File: src/rtl/fetch_pkg.sv
`default_nettype none
// ============================================================================
// Module : fetch_pkg
// Desc   : Shared types and constants for the instruction-fetch stage.
// Rev    : 1.0  initial release
// ============================================================================
package fetch_pkg;

    typedef enum logic [1:0] {
        ST_FETCH = 2'd0,
        ST_HOLD  = 2'd1,
        ST_DRAIN = 2'd2
    } fetch_state_e;

    localparam int NOP_INSTR = 0;
    localparam int OPC_MSB   = 15;
    localparam int OPC_LSB   = 12;

endpackage
`default_nettype wire

File: src/rtl/fetch_stage_if.sv
`default_nettype none
// ============================================================================
// Module : fetch_stage_if
// Desc   : Instruction-memory req/ack fetch bus.
// Rev    : 1.0  initial release
// ============================================================================
interface fetch_stage_if #(
    parameter int PC_W    = 16,
    parameter int INSTR_W = 16
);
    logic               imem_req;
    logic [PC_W-1:0]    imem_addr;
    logic               imem_ack;
    logic [INSTR_W-1:0] imem_rdata;

    modport master (output imem_req, output imem_addr, input imem_ack, input imem_rdata);
    modport slave  (input imem_req, input imem_addr, output imem_ack, output imem_rdata);
endinterface
`default_nettype wire

File: src/rtl/if_id_reg.sv
`default_nettype none
// ============================================================================
// Module : if_id_reg
// Desc   : IF/ID pipeline register; priority flush > stall > load.
// Rev    : 1.0  initial release
// ============================================================================
module if_id_reg
    import fetch_pkg::*;
#(
    parameter int PC_W    = 16,
    parameter int INSTR_W = 16
) (
    input  wire logic               clk,
    input  wire logic               rst,
    input  wire logic               flush,
    input  wire logic               stall,
    input  wire logic               load,
    input  wire logic [INSTR_W-1:0] instr_in,
    input  wire logic [PC_W-1:0]    pc1_in,
    output logic      [INSTR_W-1:0] instr,
    output logic      [PC_W-1:0]    pc1,
    output logic                    valid
);

    logic [INSTR_W-1:0] instr_q, instr_d;
    logic [PC_W-1:0]    pc1_q,   pc1_d;
    logic               valid_q, valid_d;

    always_comb begin
        instr_d = instr_q;
        pc1_d   = pc1_q;
        valid_d = valid_q;
        if (flush) begin
            instr_d = INSTR_W'(NOP_INSTR);
            pc1_d   = '0;
            valid_d = 1'b0;
        end else if (stall) begin
            instr_d = instr_q;
        end else if (load) begin
            instr_d = instr_in;
            pc1_d   = pc1_in;
            valid_d = 1'b1;
        end
    end

    always_ff @(posedge clk) begin
        if (rst) begin
            instr_q <= INSTR_W'(NOP_INSTR);
            pc1_q   <= '0;
            valid_q <= 1'b0;
        end else begin
            instr_q <= instr_d;
            pc1_q   <= pc1_d;
            valid_q <= valid_d;
        end
    end

    assign instr = instr_q;
    assign pc1   = pc1_q;
    assign valid = valid_q;

endmodule
`default_nettype wire

File: src/rtl/fetch_stage.sv
`default_nettype none
// ============================================================================
// Module : fetch_stage
// Desc   : PC, fetch FSM (FETCH/HOLD/DRAIN) and IF/ID register.
//          Define FETCH_PERF_EN to add fetch/stall performance counters.
// Rev    : 1.0  initial release
// ============================================================================
module fetch_stage
    import fetch_pkg::*;
#(
    parameter int              PC_W     = 16,
    parameter int              INSTR_W  = 16,
    parameter logic [PC_W-1:0] RESET_PC = '0
) (
    input  wire logic                clk,
    input  wire logic                rst,
    input  wire logic                stall,
    input  wire logic                if_id_flush,
    input  wire logic                branch_taken,
    input  wire logic [PC_W-1:0]     branch_target,
    input  wire logic                jump,
    input  wire logic [PC_W-1:0]     jump_target,
    fetch_stage_if.master            imem,
    output logic      [INSTR_W-1:0]  if_id_instr,
    output logic      [PC_W-1:0]     if_id_pc1,
    output logic                     if_id_valid
`ifdef FETCH_PERF_EN
    ,
    output logic      [31:0]         perf_fetch_cnt,
    output logic      [31:0]         perf_stall_cnt
`endif
);

    fetch_state_e       state_q, state_d;
    logic [PC_W-1:0]    pc_q, pc_d;
    logic [PC_W-1:0]    drain_addr_q, drain_addr_d;
    logic [INSTR_W-1:0] hold_instr_q, hold_instr_d;
    logic [PC_W-1:0]    hold_pc1_q, hold_pc1_d;

    logic               redirect;
    logic [PC_W-1:0]    redirect_pc;
    logic [PC_W-1:0]    pc_inc;
    logic               load_en;
    logic [INSTR_W-1:0] load_instr;
    logic [PC_W-1:0]    load_pc1;

    assign redirect    = branch_taken | jump;
    assign redirect_pc = branch_taken ? branch_target : jump_target;
    assign pc_inc      = pc_q + PC_W'(1);

    assign imem.imem_req  = !rst && (state_q != ST_HOLD);
    assign imem.imem_addr = (state_q == ST_DRAIN) ? drain_addr_q : pc_q;

    always_comb begin
        state_d      = state_q;
        pc_d         = pc_q;
        drain_addr_d = drain_addr_q;
        hold_instr_d = hold_instr_q;
        hold_pc1_d   = hold_pc1_q;
        load_en      = 1'b0;
        load_instr   = imem.imem_rdata;
        load_pc1     = pc_inc;
        unique case (state_q)
            ST_FETCH: begin
                if (redirect) begin
                    pc_d = redirect_pc;
                    if (!imem.imem_ack) begin
                        state_d      = ST_DRAIN;
                        drain_addr_d = pc_q;
                    end
                end else if (imem.imem_ack && !if_id_flush) begin
                    if (stall) begin
                        hold_instr_d = imem.imem_rdata;
                        hold_pc1_d   = pc_inc;
                        state_d      = ST_HOLD;
                    end else begin
                        load_en = 1'b1;
                        pc_d    = pc_inc;
                    end
                end
            end
            ST_HOLD: begin
                if (redirect) begin
                    pc_d    = redirect_pc;
                    state_d = ST_FETCH;
                end else if (if_id_flush) begin
                    // Flushed word is dropped; pc is unchanged so it is refetched.
                    state_d = ST_FETCH;
                end else if (!stall) begin
                    load_en    = 1'b1;
                    load_instr = hold_instr_q;
                    load_pc1   = hold_pc1_q;
                    pc_d       = pc_inc;
                    state_d    = ST_FETCH;
                end
            end
            ST_DRAIN: begin
                if (redirect) pc_d = redirect_pc;
                // The ack retires the stale request; its data is never used.
                if (imem.imem_ack) state_d = ST_FETCH;
            end
            default: state_d = ST_FETCH;
        endcase
    end

    always_ff @(posedge clk) begin
        if (rst) begin
            state_q      <= ST_FETCH;
            pc_q         <= RESET_PC;
            drain_addr_q <= '0;
            hold_instr_q <= '0;
            hold_pc1_q   <= '0;
        end else begin
            state_q      <= state_d;
            pc_q         <= pc_d;
            drain_addr_q <= drain_addr_d;
            hold_instr_q <= hold_instr_d;
            hold_pc1_q   <= hold_pc1_d;
        end
    end

    if_id_reg #(
        .PC_W    (PC_W),
        .INSTR_W (INSTR_W)
    ) u_if_id_reg (
        .clk      (clk),
        .rst      (rst),
        .flush    (if_id_flush),
        .stall    (stall),
        .load     (load_en),
        .instr_in (load_instr),
        .pc1_in   (load_pc1),
        .instr    (if_id_instr),
        .pc1      (if_id_pc1),
        .valid    (if_id_valid)
    );

`ifdef FETCH_PERF_EN
    logic [31:0] fetch_cnt_q, fetch_cnt_d;
    logic [31:0] stall_cnt_q, stall_cnt_d;

    always_comb begin
        fetch_cnt_d = fetch_cnt_q + 32'(load_en);
        stall_cnt_d = stall_cnt_q + 32'(stall);
    end

    always_ff @(posedge clk) begin
        if (rst) begin
            fetch_cnt_q <= '0;
            stall_cnt_q <= '0;
        end else begin
            fetch_cnt_q <= fetch_cnt_d;
            stall_cnt_q <= stall_cnt_d;
        end
    end

    assign perf_fetch_cnt = fetch_cnt_q;
    assign perf_stall_cnt = stall_cnt_q;
`endif

endmodule
`default_nettype wire

File: src/flat_wrapper.sv
// flat-port wrapper written by rule: the top's interface ports become plain ports
module fetch_stage_flat import fetch_pkg::*;
#(
    parameter int              PC_W     = 16,
    parameter int              INSTR_W  = 16,
    parameter logic [PC_W-1:0] RESET_PC = '0
)
  (clk, rst, stall, if_id_flush, branch_taken, branch_target, jump, jump_target, if_id_instr, if_id_pc1, if_id_valid, imem_imem_req, imem_imem_addr, imem_imem_ack, imem_imem_rdata);
  fetch_stage_if #(.PC_W(PC_W), .INSTR_W(INSTR_W)) imem_i ();
  input  wire logic clk;
  input  wire logic rst;
  input  wire logic stall;
  input  wire logic if_id_flush;
  input  wire logic branch_taken;
  input  wire logic [PC_W-1:0] branch_target;
  input  wire logic jump;
  input  wire logic [PC_W-1:0] jump_target;
  output logic      [INSTR_W-1:0] if_id_instr;
  output logic      [PC_W-1:0] if_id_pc1;
  output logic if_id_valid;
  output wire logic [$bits(imem_i.imem_req)-1:0] imem_imem_req;
  output wire logic [$bits(imem_i.imem_addr)-1:0] imem_imem_addr;
  input wire logic [$bits(imem_i.imem_ack)-1:0] imem_imem_ack;
  input wire logic [$bits(imem_i.imem_rdata)-1:0] imem_imem_rdata;
  assign imem_imem_req = imem_i.imem_req;
  assign imem_imem_addr = imem_i.imem_addr;
  assign imem_i.imem_ack = imem_imem_ack;
  assign imem_i.imem_rdata = imem_imem_rdata;
  fetch_stage #(.PC_W(PC_W), .INSTR_W(INSTR_W), .RESET_PC(RESET_PC)) u_core (.clk(clk), .rst(rst), .stall(stall), .if_id_flush(if_id_flush), .branch_taken(branch_taken), .branch_target(branch_target), .jump(jump), .jump_target(jump_target), .imem(imem_i), .if_id_instr(if_id_instr), .if_id_pc1(if_id_pc1), .if_id_valid(if_id_valid));
endmodule
File: config.mk
export PLATFORM = ihp-sg13g2
export DESIGN_NAME = fetch_stage_flat
export DESIGN_NICKNAME = d
export VERILOG_FILES = /design/src/rtl/fetch_pkg.sv /design/src/rtl/fetch_stage_if.sv /design/src/rtl/if_id_reg.sv /design/src/rtl/fetch_stage.sv /design/src/flat_wrapper.sv
export SDC_FILE = /design/constraint.sdc
export NUM_CORES = 1
export LEC_CHECK = 0
export ABC_CLOCK_PERIOD_IN_PS = 1400
export BUFFER_PORTS_ARGS = -buffer_cell sg13g2_buf_2
export CAP_MARGIN = 20
export CORE_ASPECT_RATIO = 0.8
export CORE_UTILIZATION = 40
export CTS_CLUSTER_SIZE = 8
export DETAILED_ROUTE_END_ITERATION = 6
export GPL_ROUTABILITY_DRIVEN = 0
export HOLD_SLACK_MARGIN = 0.06
export SYNTH_ARGS = -nofsm -noshare
export SYNTH_HDL_FRONTEND = slang
export SYNTH_HIERARCHICAL = 1
export SYNTH_SLANG_ARGS = --single-unit
File: constraint.sdc
create_clock -name clk -period 1.4 [get_ports clk]
set_clock_uncertainty 0.1 [all_clocks]
set_input_delay 0.14 -clock clk [delete_from_list [all_inputs] [get_ports clk]]
set_output_delay 0.14 -clock clk [all_outputs]
set_load 0.02 [all_outputs]
==> flow_summary.yaml, run 1 <==
status:
  status: "finished with violations"
  violations: "fanout limit"
power_and_ir_drop:
  combPwrFrac: 0.090
  power.density_mw_per_mm2: 510
  clockPowerShare: 0.362
  p_seq_frac: 0.548
  finalPower_uw: 7210
  peakVddDrop_mv: 8.68
  power.internal_uw: 5950
  p_leak_uw: 0.777
  power.share.switching: 0.174
  p_switching_uw: 1260
critical_path:
  critPathSlowestCell: "dfrbpq_2"
  crit_chain: "buf_8 > nor2b_2 > buf_8 > buf_16 > mux2_1 > buf_8"
  r2r_end: "u_core/u_if_id_reg/instr[8]"
  crit_type: "register to output pin"
  worstSetupEndpointType: "output pin"
  r2r_slack_ns: 0.03
  rr_worst_depth: 9
  path_buf_inv: 4
  rr_startpoint: "u_core/state_q[1]"
  critPathLaunch: "u_core/state_q[1]"
  critPathTopFamily: "buffers and inverters"
  cp_max_fo: 7
  cp.depth: 6
  crit_end: "imem_imem_addr[10]"
  cp-start-kind: "register"
  cp.required_ns: 1.16
  slowest_delay_ns: 0.19
  cpMostUsedCell: "buf_8"
  cp.arrival_ns: 1.14
drt:
  ant_nets: 0
  drt_iter0_markers: 263
  vias_per_cell: 5.31
  routed_wl_um: 22600
  vias: 5138
  firstDrtPassIters: 5
  drc: 0
  wl_per_cell_um: 23.3
sta:
  slew_headroom: 0.895
  finalSetupViolations: 0
  fmax_mhz: 722
  slew_violations: 0
  finalHoldViolations: 0
  fanout_violations: 1
  worst_slew_pin_slew_ns: 0.263
  rsz0062_at_grt: "true"
  tns_ns: 0
  min_period_over_period: 0.989
  post-route-min-period_ns: 1.38
final_layout:
  multi_input_area_mm2: 0.00491
  regArea_mm2: 0.00486
  layout.nets: 1012
  diodes: 0
  nFillCells: 1408
  layout-drive-gt1-share: 0.272
  syn_to_final_growth_pct: 35.7
global_route:
  grt_max_degree: 17
  grt.total_usage: 0.0792
  antenna_found_initial: 0
  grt-ovfl-total: 0
  grt_pass1_wl_um: 35200
  grt_pass1_vias: 5434
floorplan:
  die_w_um: 215
  rows: 37
  nWellTaps: 0
  die_h_um: 179
  initial_core_util: 0.414
  io_pins: 105
  core_mm2: 0.0252
  dieArea_mm2: 0.0386
place:
  io_buffers: 104
  dp_hpwl_um: 17600
yosys:
  yosys_warnings: 5
  syn_inst: 656
  synth_top_area_cell: "dfrbpq_1"
  ys_top_cells_by_count: "nand2_1 (116), dfrbpq_1 (99), a21oi_1 (82)"
  ys_seq_area_frac: 0.466
  yosys.cell_count.top_type: "nand2_1"
  yosys.cell_types.count: 35
  yosysTopAreaCellShare: 0.466
  synthTopCellsByArea: "dfrbpq_1 (47%), nand2_1 (8.1%), a21oi_1 (7.1%)"
  syn_area_mm2: 0.0104
  synth_flop_cell: "dfrbpq_1"
  synth_area_per_cell_um2: 15.9
  ys_seq_elements: 99
min_path:
  hp-class: "primary input to register"
flow_run:
  cap_violations: 0
clock_tree:
  clk_pin_slew_ns: 0.03
  cts_tree: "done"
  numCtsBuffers: 17
  clock_latency_ns: 0.30
  cts.sinks: 99
  clockBufferDepth: 2
  htreeDepth: 4
  cts_root_buf: "buf_8"
-- cell usage in the layout (no fill, tap or decap), types with 8 or more instances in the layout --
master           n
o21ai_1         37
buf_4            8
mux2_1          35
nand2b_1         9
buf_8           25
nor3_1          12
a21oi_1         75
a21oi_2         37
a22oi_1          8
dlygate4sd3_1   26
xnor2_1         11
buf_16          17
tiehi           99
dfrbpq_1        94
nand2_1        111
inv_1           25
buf_2          121
nand2_2         35
buf_1           70
nor2_1          44
-- sequential cells by signal (all words and copies together), names as in the netlist --
signal                    flops
u_core/u_if_id_reg/pc1       16
u_core/u_if_id_reg/valid      1
u_core/hold_instr_q          16
u_core/state_q                2
u_core/pc_q                  16
u_core/hold_pc1_q            16
u_core/drain_addr_q          16
u_core/u_if_id_reg/instr     16
-- timing repair --
item,CTS,global route
hold buffers,26,0
endpoints found under the setup margin,16,72
resized for setup,15,45
setup buffers,6,8
pin swaps,1,7
hold endpoints to repair,41,0
-- through the flow --
step	instances	hold slack (ns)	utilization	area (µm²)	setup WS (ns)
floorplan	753	0.140	-	11100	0.0467
global placement	899	0.182	0.494	12400	0.0567
detailed placement	899	0.191	0.494	12400	0.0345
CTS	960	0.0666	0.549	13800	-0.0197
global route	968	0.0910	0.561	14100	-0.0570
finish	968	0.0881	0.561	14100	0.0153
-- power groups by stage --
stage	logic [µW]	registers [µW]	clock network, µW
2_1_floorplan	380	3970	0
3_3_place_gp	567	3980	0
3_5_place_dp	569	3980	0
4_1_cts	641	3950	2660
5_1_grt	720	3950	2760
6_report	653	3950	2610
-- worst register-to-register path, stage delays in order (launching register included) --
cell	delay, ns
dfrbpq_2	0.19
buf_1	0.07
nor4_2	0.21
nand3_1	0.13
buf_4	0.11
buf_2	0.10
buf_8	0.10
mux2_1	0.14
nand2_2	0.05
a21oi_2	0.05
-- cells by family after synthesis --
kind of cell	Yosys count	synth area share
simple gates	263	0.216
mux	35	0.0610
xor+xnor	15	0.0209
other cells	2	0.00139
buf+inv	77	0.0706
compound gates	165	0.164
flops	99	0.466
-- per-layer routing --
metal / wire length [µm] / vias to the layer above / GRT usage
Metal2: 11900 / 2251 / 0.190
Metal1: - / 2794 / -
Metal5: 76 / - / 0
Metal3: 10200 / 89 / 0.132
Metal4: 406 / 4 / 0
-- layout make-up --
type                       instances  area share
multi-input combinational        478       0.348
sequential                        99       0.344
timing repair buffer             250       0.195
clock buffer                      17      0.0530
tie                               99      0.0508
clock inverter                    13     0.00501
inverter                          12     0.00462
-- how the worst min path moves through the flow --
| stage | from | to | slack [ns] | cells after the start |
|---|---|---|---|---|
| 2_1_floorplan | stall | u_core/state_q[0] | 0.14 | 2 |
| 3_3_place_gp | u_core/u_if_id_reg/valid | u_core/u_if_id_reg/valid | 0.18 | 2 |
| 3_5_place_dp | u_core/drain_addr_q[15] | u_core/drain_addr_q[15] | 0.19 | 2 |
| 4_1_cts | rst | u_core/hold_instr_q[7] | 0.07 | 3 |
| 5_1_grt | branch_target[9] | u_core/pc_q[9] | 0.09 | 4 |
| 6_report | jump_target[10] | u_core/pc_q[10] | 0.09 | 5 |
No activity file was read; power rests on OpenSTA's default activity.
==> run 2: changes to the inputs <==
--- a/config.mk
+++ b/config.mk
@@ -10,10 +10,12 @@
 export CAP_MARGIN = 20
 export CORE_ASPECT_RATIO = 0.8
 export CORE_UTILIZATION = 40
+export CTS_BUF_LIST = sg13g2_buf_16
 export CTS_CLUSTER_SIZE = 8
 export DETAILED_ROUTE_END_ITERATION = 6
 export GPL_ROUTABILITY_DRIVEN = 0
 export HOLD_SLACK_MARGIN = 0.06
+export SETUP_SLACK_MARGIN = 0.05
 export SYNTH_ARGS = -nofsm -noshare
 export SYNTH_HDL_FRONTEND = slang
 export SYNTH_HIERARCHICAL = 1
==> flow_summary.yaml, run 2 (synthesis gave the netlist of run 1 again) <==
critical_path:
  cp.required_ns: 1.38
  cp.arrival_ns: 1.30
  cp-start-kind: "primary input"
  crit_type: "primary input to register"
  cp_max_fo: 8
  worstSetupEndpointType: "register"
status:
  violations: "fanout limit"
  status: "finished with violations"
floorplan:
  die_h_um: 179
  initial_core_util: 0.414
  rows: 37
  die_w_um: 215
  nWellTaps: 0
  dieArea_mm2: 0.0386
  core_mm2: 0.0252
  io_pins: 105
drt:
  vias: 5140
  drt_iter0_markers: 235
  firstDrtPassIters: 4
  vias_per_cell: 5.26
  routed_wl_um: 22200
  ant_nets: 0
  wl_per_cell_um: 22.7
  drc: 0
clock_tree:
  clock_latency_ns: 0.22
  numCtsBuffers: 17
  cts_root_buf: "buf_16"
  clk_pin_slew_ns: 0.03
  clockBufferDepth: 2
  cts.sinks: 99
  htreeDepth: 4
  cts_tree: "done"
power_and_ir_drop:
  peakVddDrop_mv: 10.5
  p_leak_uw: 0.783
  power.density_mw_per_mm2: 519
  finalPower_uw: 7280
sta:
  rsz0062_at_grt: "true"
  slew_headroom: 0.899
  slew_violations: 0
  fmax_mhz: 757
  tns_ns: 0
  min_period_over_period: 0.943
  fanout_violations: 1
  finalHoldViolations: 0
  finalSetupViolations: 0
  worst_slew_pin_slew_ns: 0.253
  post-route-min-period_ns: 1.32
final_layout:
  diodes: 0
  final_common_cell: "buf_2"
  layout.nets: 1021
  syn_to_final_growth_pct: 34.6
  final_cell_mix: "buf_2 (130), nand2_1 (114), tiehi (99)"
  fin_cells: 977
  layout-drive-gt1-share: 0.277
min_path:
  hp-class: "primary input to register"
global_route:
  grt_pass1_vias: 5325
  grt_max_degree: 17
  grt_pass1_wl_um: 33900
  grt.total_usage: 0.0764
  antenna_found_initial: 0
  grt-ovfl-total: 0
flow_run:
  cap_violations: 0
place:
  io_buffers: 104
  dp.cells: 902
  dp_hpwl_um: 17300
run 2: changes by cell type in the layout (fill, tap and decap cells not counted), moves of 4 or more:
cell and change:
dlygate4sd3_1 -7, buf_4 +9, buf_1 +13, buf_8 -16
a21oi_1 -4, a21oi_2 +4, buf_2 +9
run 2: layout make-up:
cell class | count | area, µm²
inverters | 12 | 65.3
repair buffers | 259 | 2600
flip-flops and latches | 99 | 4860
multi-input cells | 478 | 4930
clock inverters | 13 | 70.8
fillers | 1419 | 11200
tie cells | 99 | 719
clock buffers | 17 | 771
run 2: through the flow:
stage               utilization  hold slack (ns)  setup WS (ns)  instance area, µm²
detailed placement        0.492            0.182        -0.0186               12400
CTS                       0.540           0.0995         0.0464               13600
finish                    0.557            0.126         0.0795               14000
global route              0.557            0.103        -0.0308               14000
global placement          0.492            0.180       -0.00869               12400
floorplan                     -            0.140         0.0540               11100
run 2: repair_timing:
| action | 4_1_cts | 5_1_grt |
|---|---|---|
| hold endpoints to repair | 18 | 0 |
| gates resized for setup | 5 | 56 |
| hold buffers | 19 | 0 |
| pin swaps | 2 | 32 |
| endpoints found under the setup margin | 19 | 92 |
| setup buffers | 4 | 23 |
run 2: worst paths after layout:
| check | from | endpoint | slack (ns) | cells after the start |
|---|---|---|---|---|
| min | branch_target[12] | u_core/pc_q[12] | 0.13 | 5 |
| min reg2reg | u_core/u_if_id_reg/valid | u_core/u_if_id_reg/valid | 0.19 | 2 |
| max reg2reg | u_core/state_q[1] | u_core/u_if_id_reg/instr[10] | 0.08 | 9 |
| max | stall | u_core/u_if_id_reg/pc1[5] | 0.08 | 9 |
run 2: critical path: stages:
cell,delay [ns]
buf_2,0.10
dlygate4sd3_1,0.40
inv_1,0.05
nand3_1,0.12
buf_4,0.14
buf_4,0.11
a21oi_1,0.10
nand2_2,0.07
a21oi_2,0.08
run 2: per-layer routing:
| layer | track usage | part of all wire | routed length, µm |
|---|---|---|---|
| Metal2 | 0.175 | 0.52 | 11600 |
| Metal5 | 0 | 0 | 0 |
| Metal4 | 0.000231 | 0.014 | 321 |
| Metal3 | 0.134 | 0.46 | 10300 |
run 2: power breakdown:
| part | switching [µW] | total, µW | internal, µW |
|---|---|---|---|
| logic | 349 | 634 | 285 |
| clock network | 911 | 2690 | 1780 |
| registers | 34.0 | 3960 | 3920 |
| total | 1290 | 7280 | 5990 |
==> run 3: changes to the inputs <==
--- a/config.mk
+++ b/config.mk
@@ -9,12 +9,13 @@
 export BUFFER_PORTS_ARGS = -buffer_cell sg13g2_buf_2
 export CAP_MARGIN = 20
 export CORE_ASPECT_RATIO = 0.8
-export CORE_UTILIZATION = 40
+export CORE_UTILIZATION = 52
 export CTS_BUF_LIST = sg13g2_buf_16
 export CTS_CLUSTER_SIZE = 8
 export DETAILED_ROUTE_END_ITERATION = 6
 export GPL_ROUTABILITY_DRIVEN = 0
 export HOLD_SLACK_MARGIN = 0.06
+export PLACE_DENSITY = 0.79
 export SETUP_SLACK_MARGIN = 0.05
 export SYNTH_ARGS = -nofsm -noshare
 export SYNTH_HDL_FRONTEND = slang
==> flow_summary.yaml, run 3 (synthesis gave the netlist of run 1 again) <==
global_route:
  grt-busiest-layer: "Metal2"
  grt_util_metal3: 0.142
  grt.total_usage: 0.0979
  grt_max_degree: 17
  metal4_usage: 0.00211
  grt_pass1_vias: 5447
  grt-ovfl-total: 0
  use_metal2: 0.260
  grt_pass1_wl_um: 35700
  antenna_found_initial: 0
final_layout:
  layout-drive-gt1-share: 0.302
  final_cell_mix: "buf_2 (128), nand2_1 (103), tiehi (99)"
  diodes: 0
  fin_util: 0.736
  syn_to_final_growth_pct: 39.2
  final_common_cell: "buf_2"
  multi_input_area_mm2: 0.00498
  nFillCells: 794
  regArea_mm2: 0.00486
  fin_cells: 977
  layout.nets: 1021
place:
  dp.cells: 892
  dp_hpwl_um: 17200
  io_buffers: 104
status:
  status: "finished with violations"
  violations: "fanout limit, setup timing"
sta:
  slew_headroom: 0.889
  slew_violations: 0
  finalWorstSetupSlack_ns: -0.0644
  fanout_violations: 1
  worst_slew_pin_slew_ns: 0.277
  post-route-min-period_ns: 1.46
  finalHoldViolations: 0
  fmax_mhz: 683
  min_period_over_period: 1.05
  finalSetupViolations: 18
  rsz0062_at_grt: "true"
drt:
  ant_nets: 0
  firstDrtPassIters: 4
  drt_iter0_markers: 439
  drc: 0
  routed_wl_um: 25500
  vias_per_cell: 5.91
  vias: 5772
  wl_per_cell_um: 26.1
floorplan:
  nWellTaps: 0
  io_pins: 105
  dieArea_mm2: 0.0312
  rows: 33
  core_mm2: 0.0197
  die_h_um: 162
  initial_core_util: 0.529
  die_w_um: 193
critical_path:
  worstSetupEndpointType: "register"
  cp-start-kind: "register"
  cp.arrival_ns: 1.45
  cp_max_fo: 8
  crit_type: "register to register"
  rr_worst_depth: 7
  cp.required_ns: 1.39
clock_tree:
  numCtsBuffers: 17
  clk_pin_slew_ns: 0.03
  clockBufferDepth: 2
  clock_latency_ns: 0.23
  htreeDepth: 4
  cts_root_buf: "buf_16"
  cts_tree: "done"
  cts.sinks: 99
flow_run:
  cap_violations: 0
min_path:
  hold_depth: 3
  hp-class: "primary input to register"
power_and_ir_drop:
  power.density_mw_per_mm2: 505
  finalPower_uw: 7330
  p_leak_uw: 0.458
  peakVddDrop_mv: 12.0
[run 3: worst paths after layout]
check | slack [ns] | start | endpoint
worst max register to register | -0.06 | u_core/state_q[1] | u_core/u_if_id_reg/instr[4]
worst min-delay path | 0.12 | rst | u_core/hold_pc1_q[2]
worst max-delay path | -0.06 | u_core/state_q[1] | u_core/u_if_id_reg/instr[4]
worst min register to register | 0.20 | u_core/drain_addr_q[11] | u_core/drain_addr_q[11]
[run 3: cell type report]
cell class,instances,area share
clock inverter,13,0.00488
clock buffer,17,0.0532
timing repair buffer,259,0.209
inverter,12,0.00451
multi-input combinational,478,0.344
sequential,99,0.335
tie,99,0.0496
[run 3: metal layers]
layer / up-vias / routed length (µm)
Metal1: 2819 / -
Metal2: 2656 / 13900
Metal3: 291 / 9840
Metal4: 6 / 1730
Metal5: - / 47
[run 3: critical path, cell delays in order (launching register included)]
cell      delay, ns
dfrbpq_2       0.20
nor4_2         0.24
nand3_1        0.20
buf_4          0.15
buf_8          0.10
mux2_1         0.17
nand2_2        0.09
a21oi_2        0.08
[run 3: what timing repair did]
item	4_1_cts	5_1_grt
resized for setup	10	107
hold buffers	17	0
pin swaps	3	33
endpoints found under the hold margin	17	0
setup endpoints to repair	22	79
cloned	0	0
setup buffers	13	27
[run 3: per-stage QoR]
stage               hold WS (ns)  setup TNS, ns  area [µm²]  setup slack (ns)
floorplan                  0.140              0       11100            0.0540
global placement           0.184              0       12300            0.0406
detailed placement         0.184       -0.00429       12300          -0.00429
CTS                       0.0934              0       13600            0.0585
global route              0.0791          -3.95       14500            -0.140
finish                     0.120         -0.261       14500           -0.0644
[run 3: power breakdown]
part           switching [µW]  internal (µW)
Combinational             377            306
Sequential               39.3           3920
Clock                     902           1780
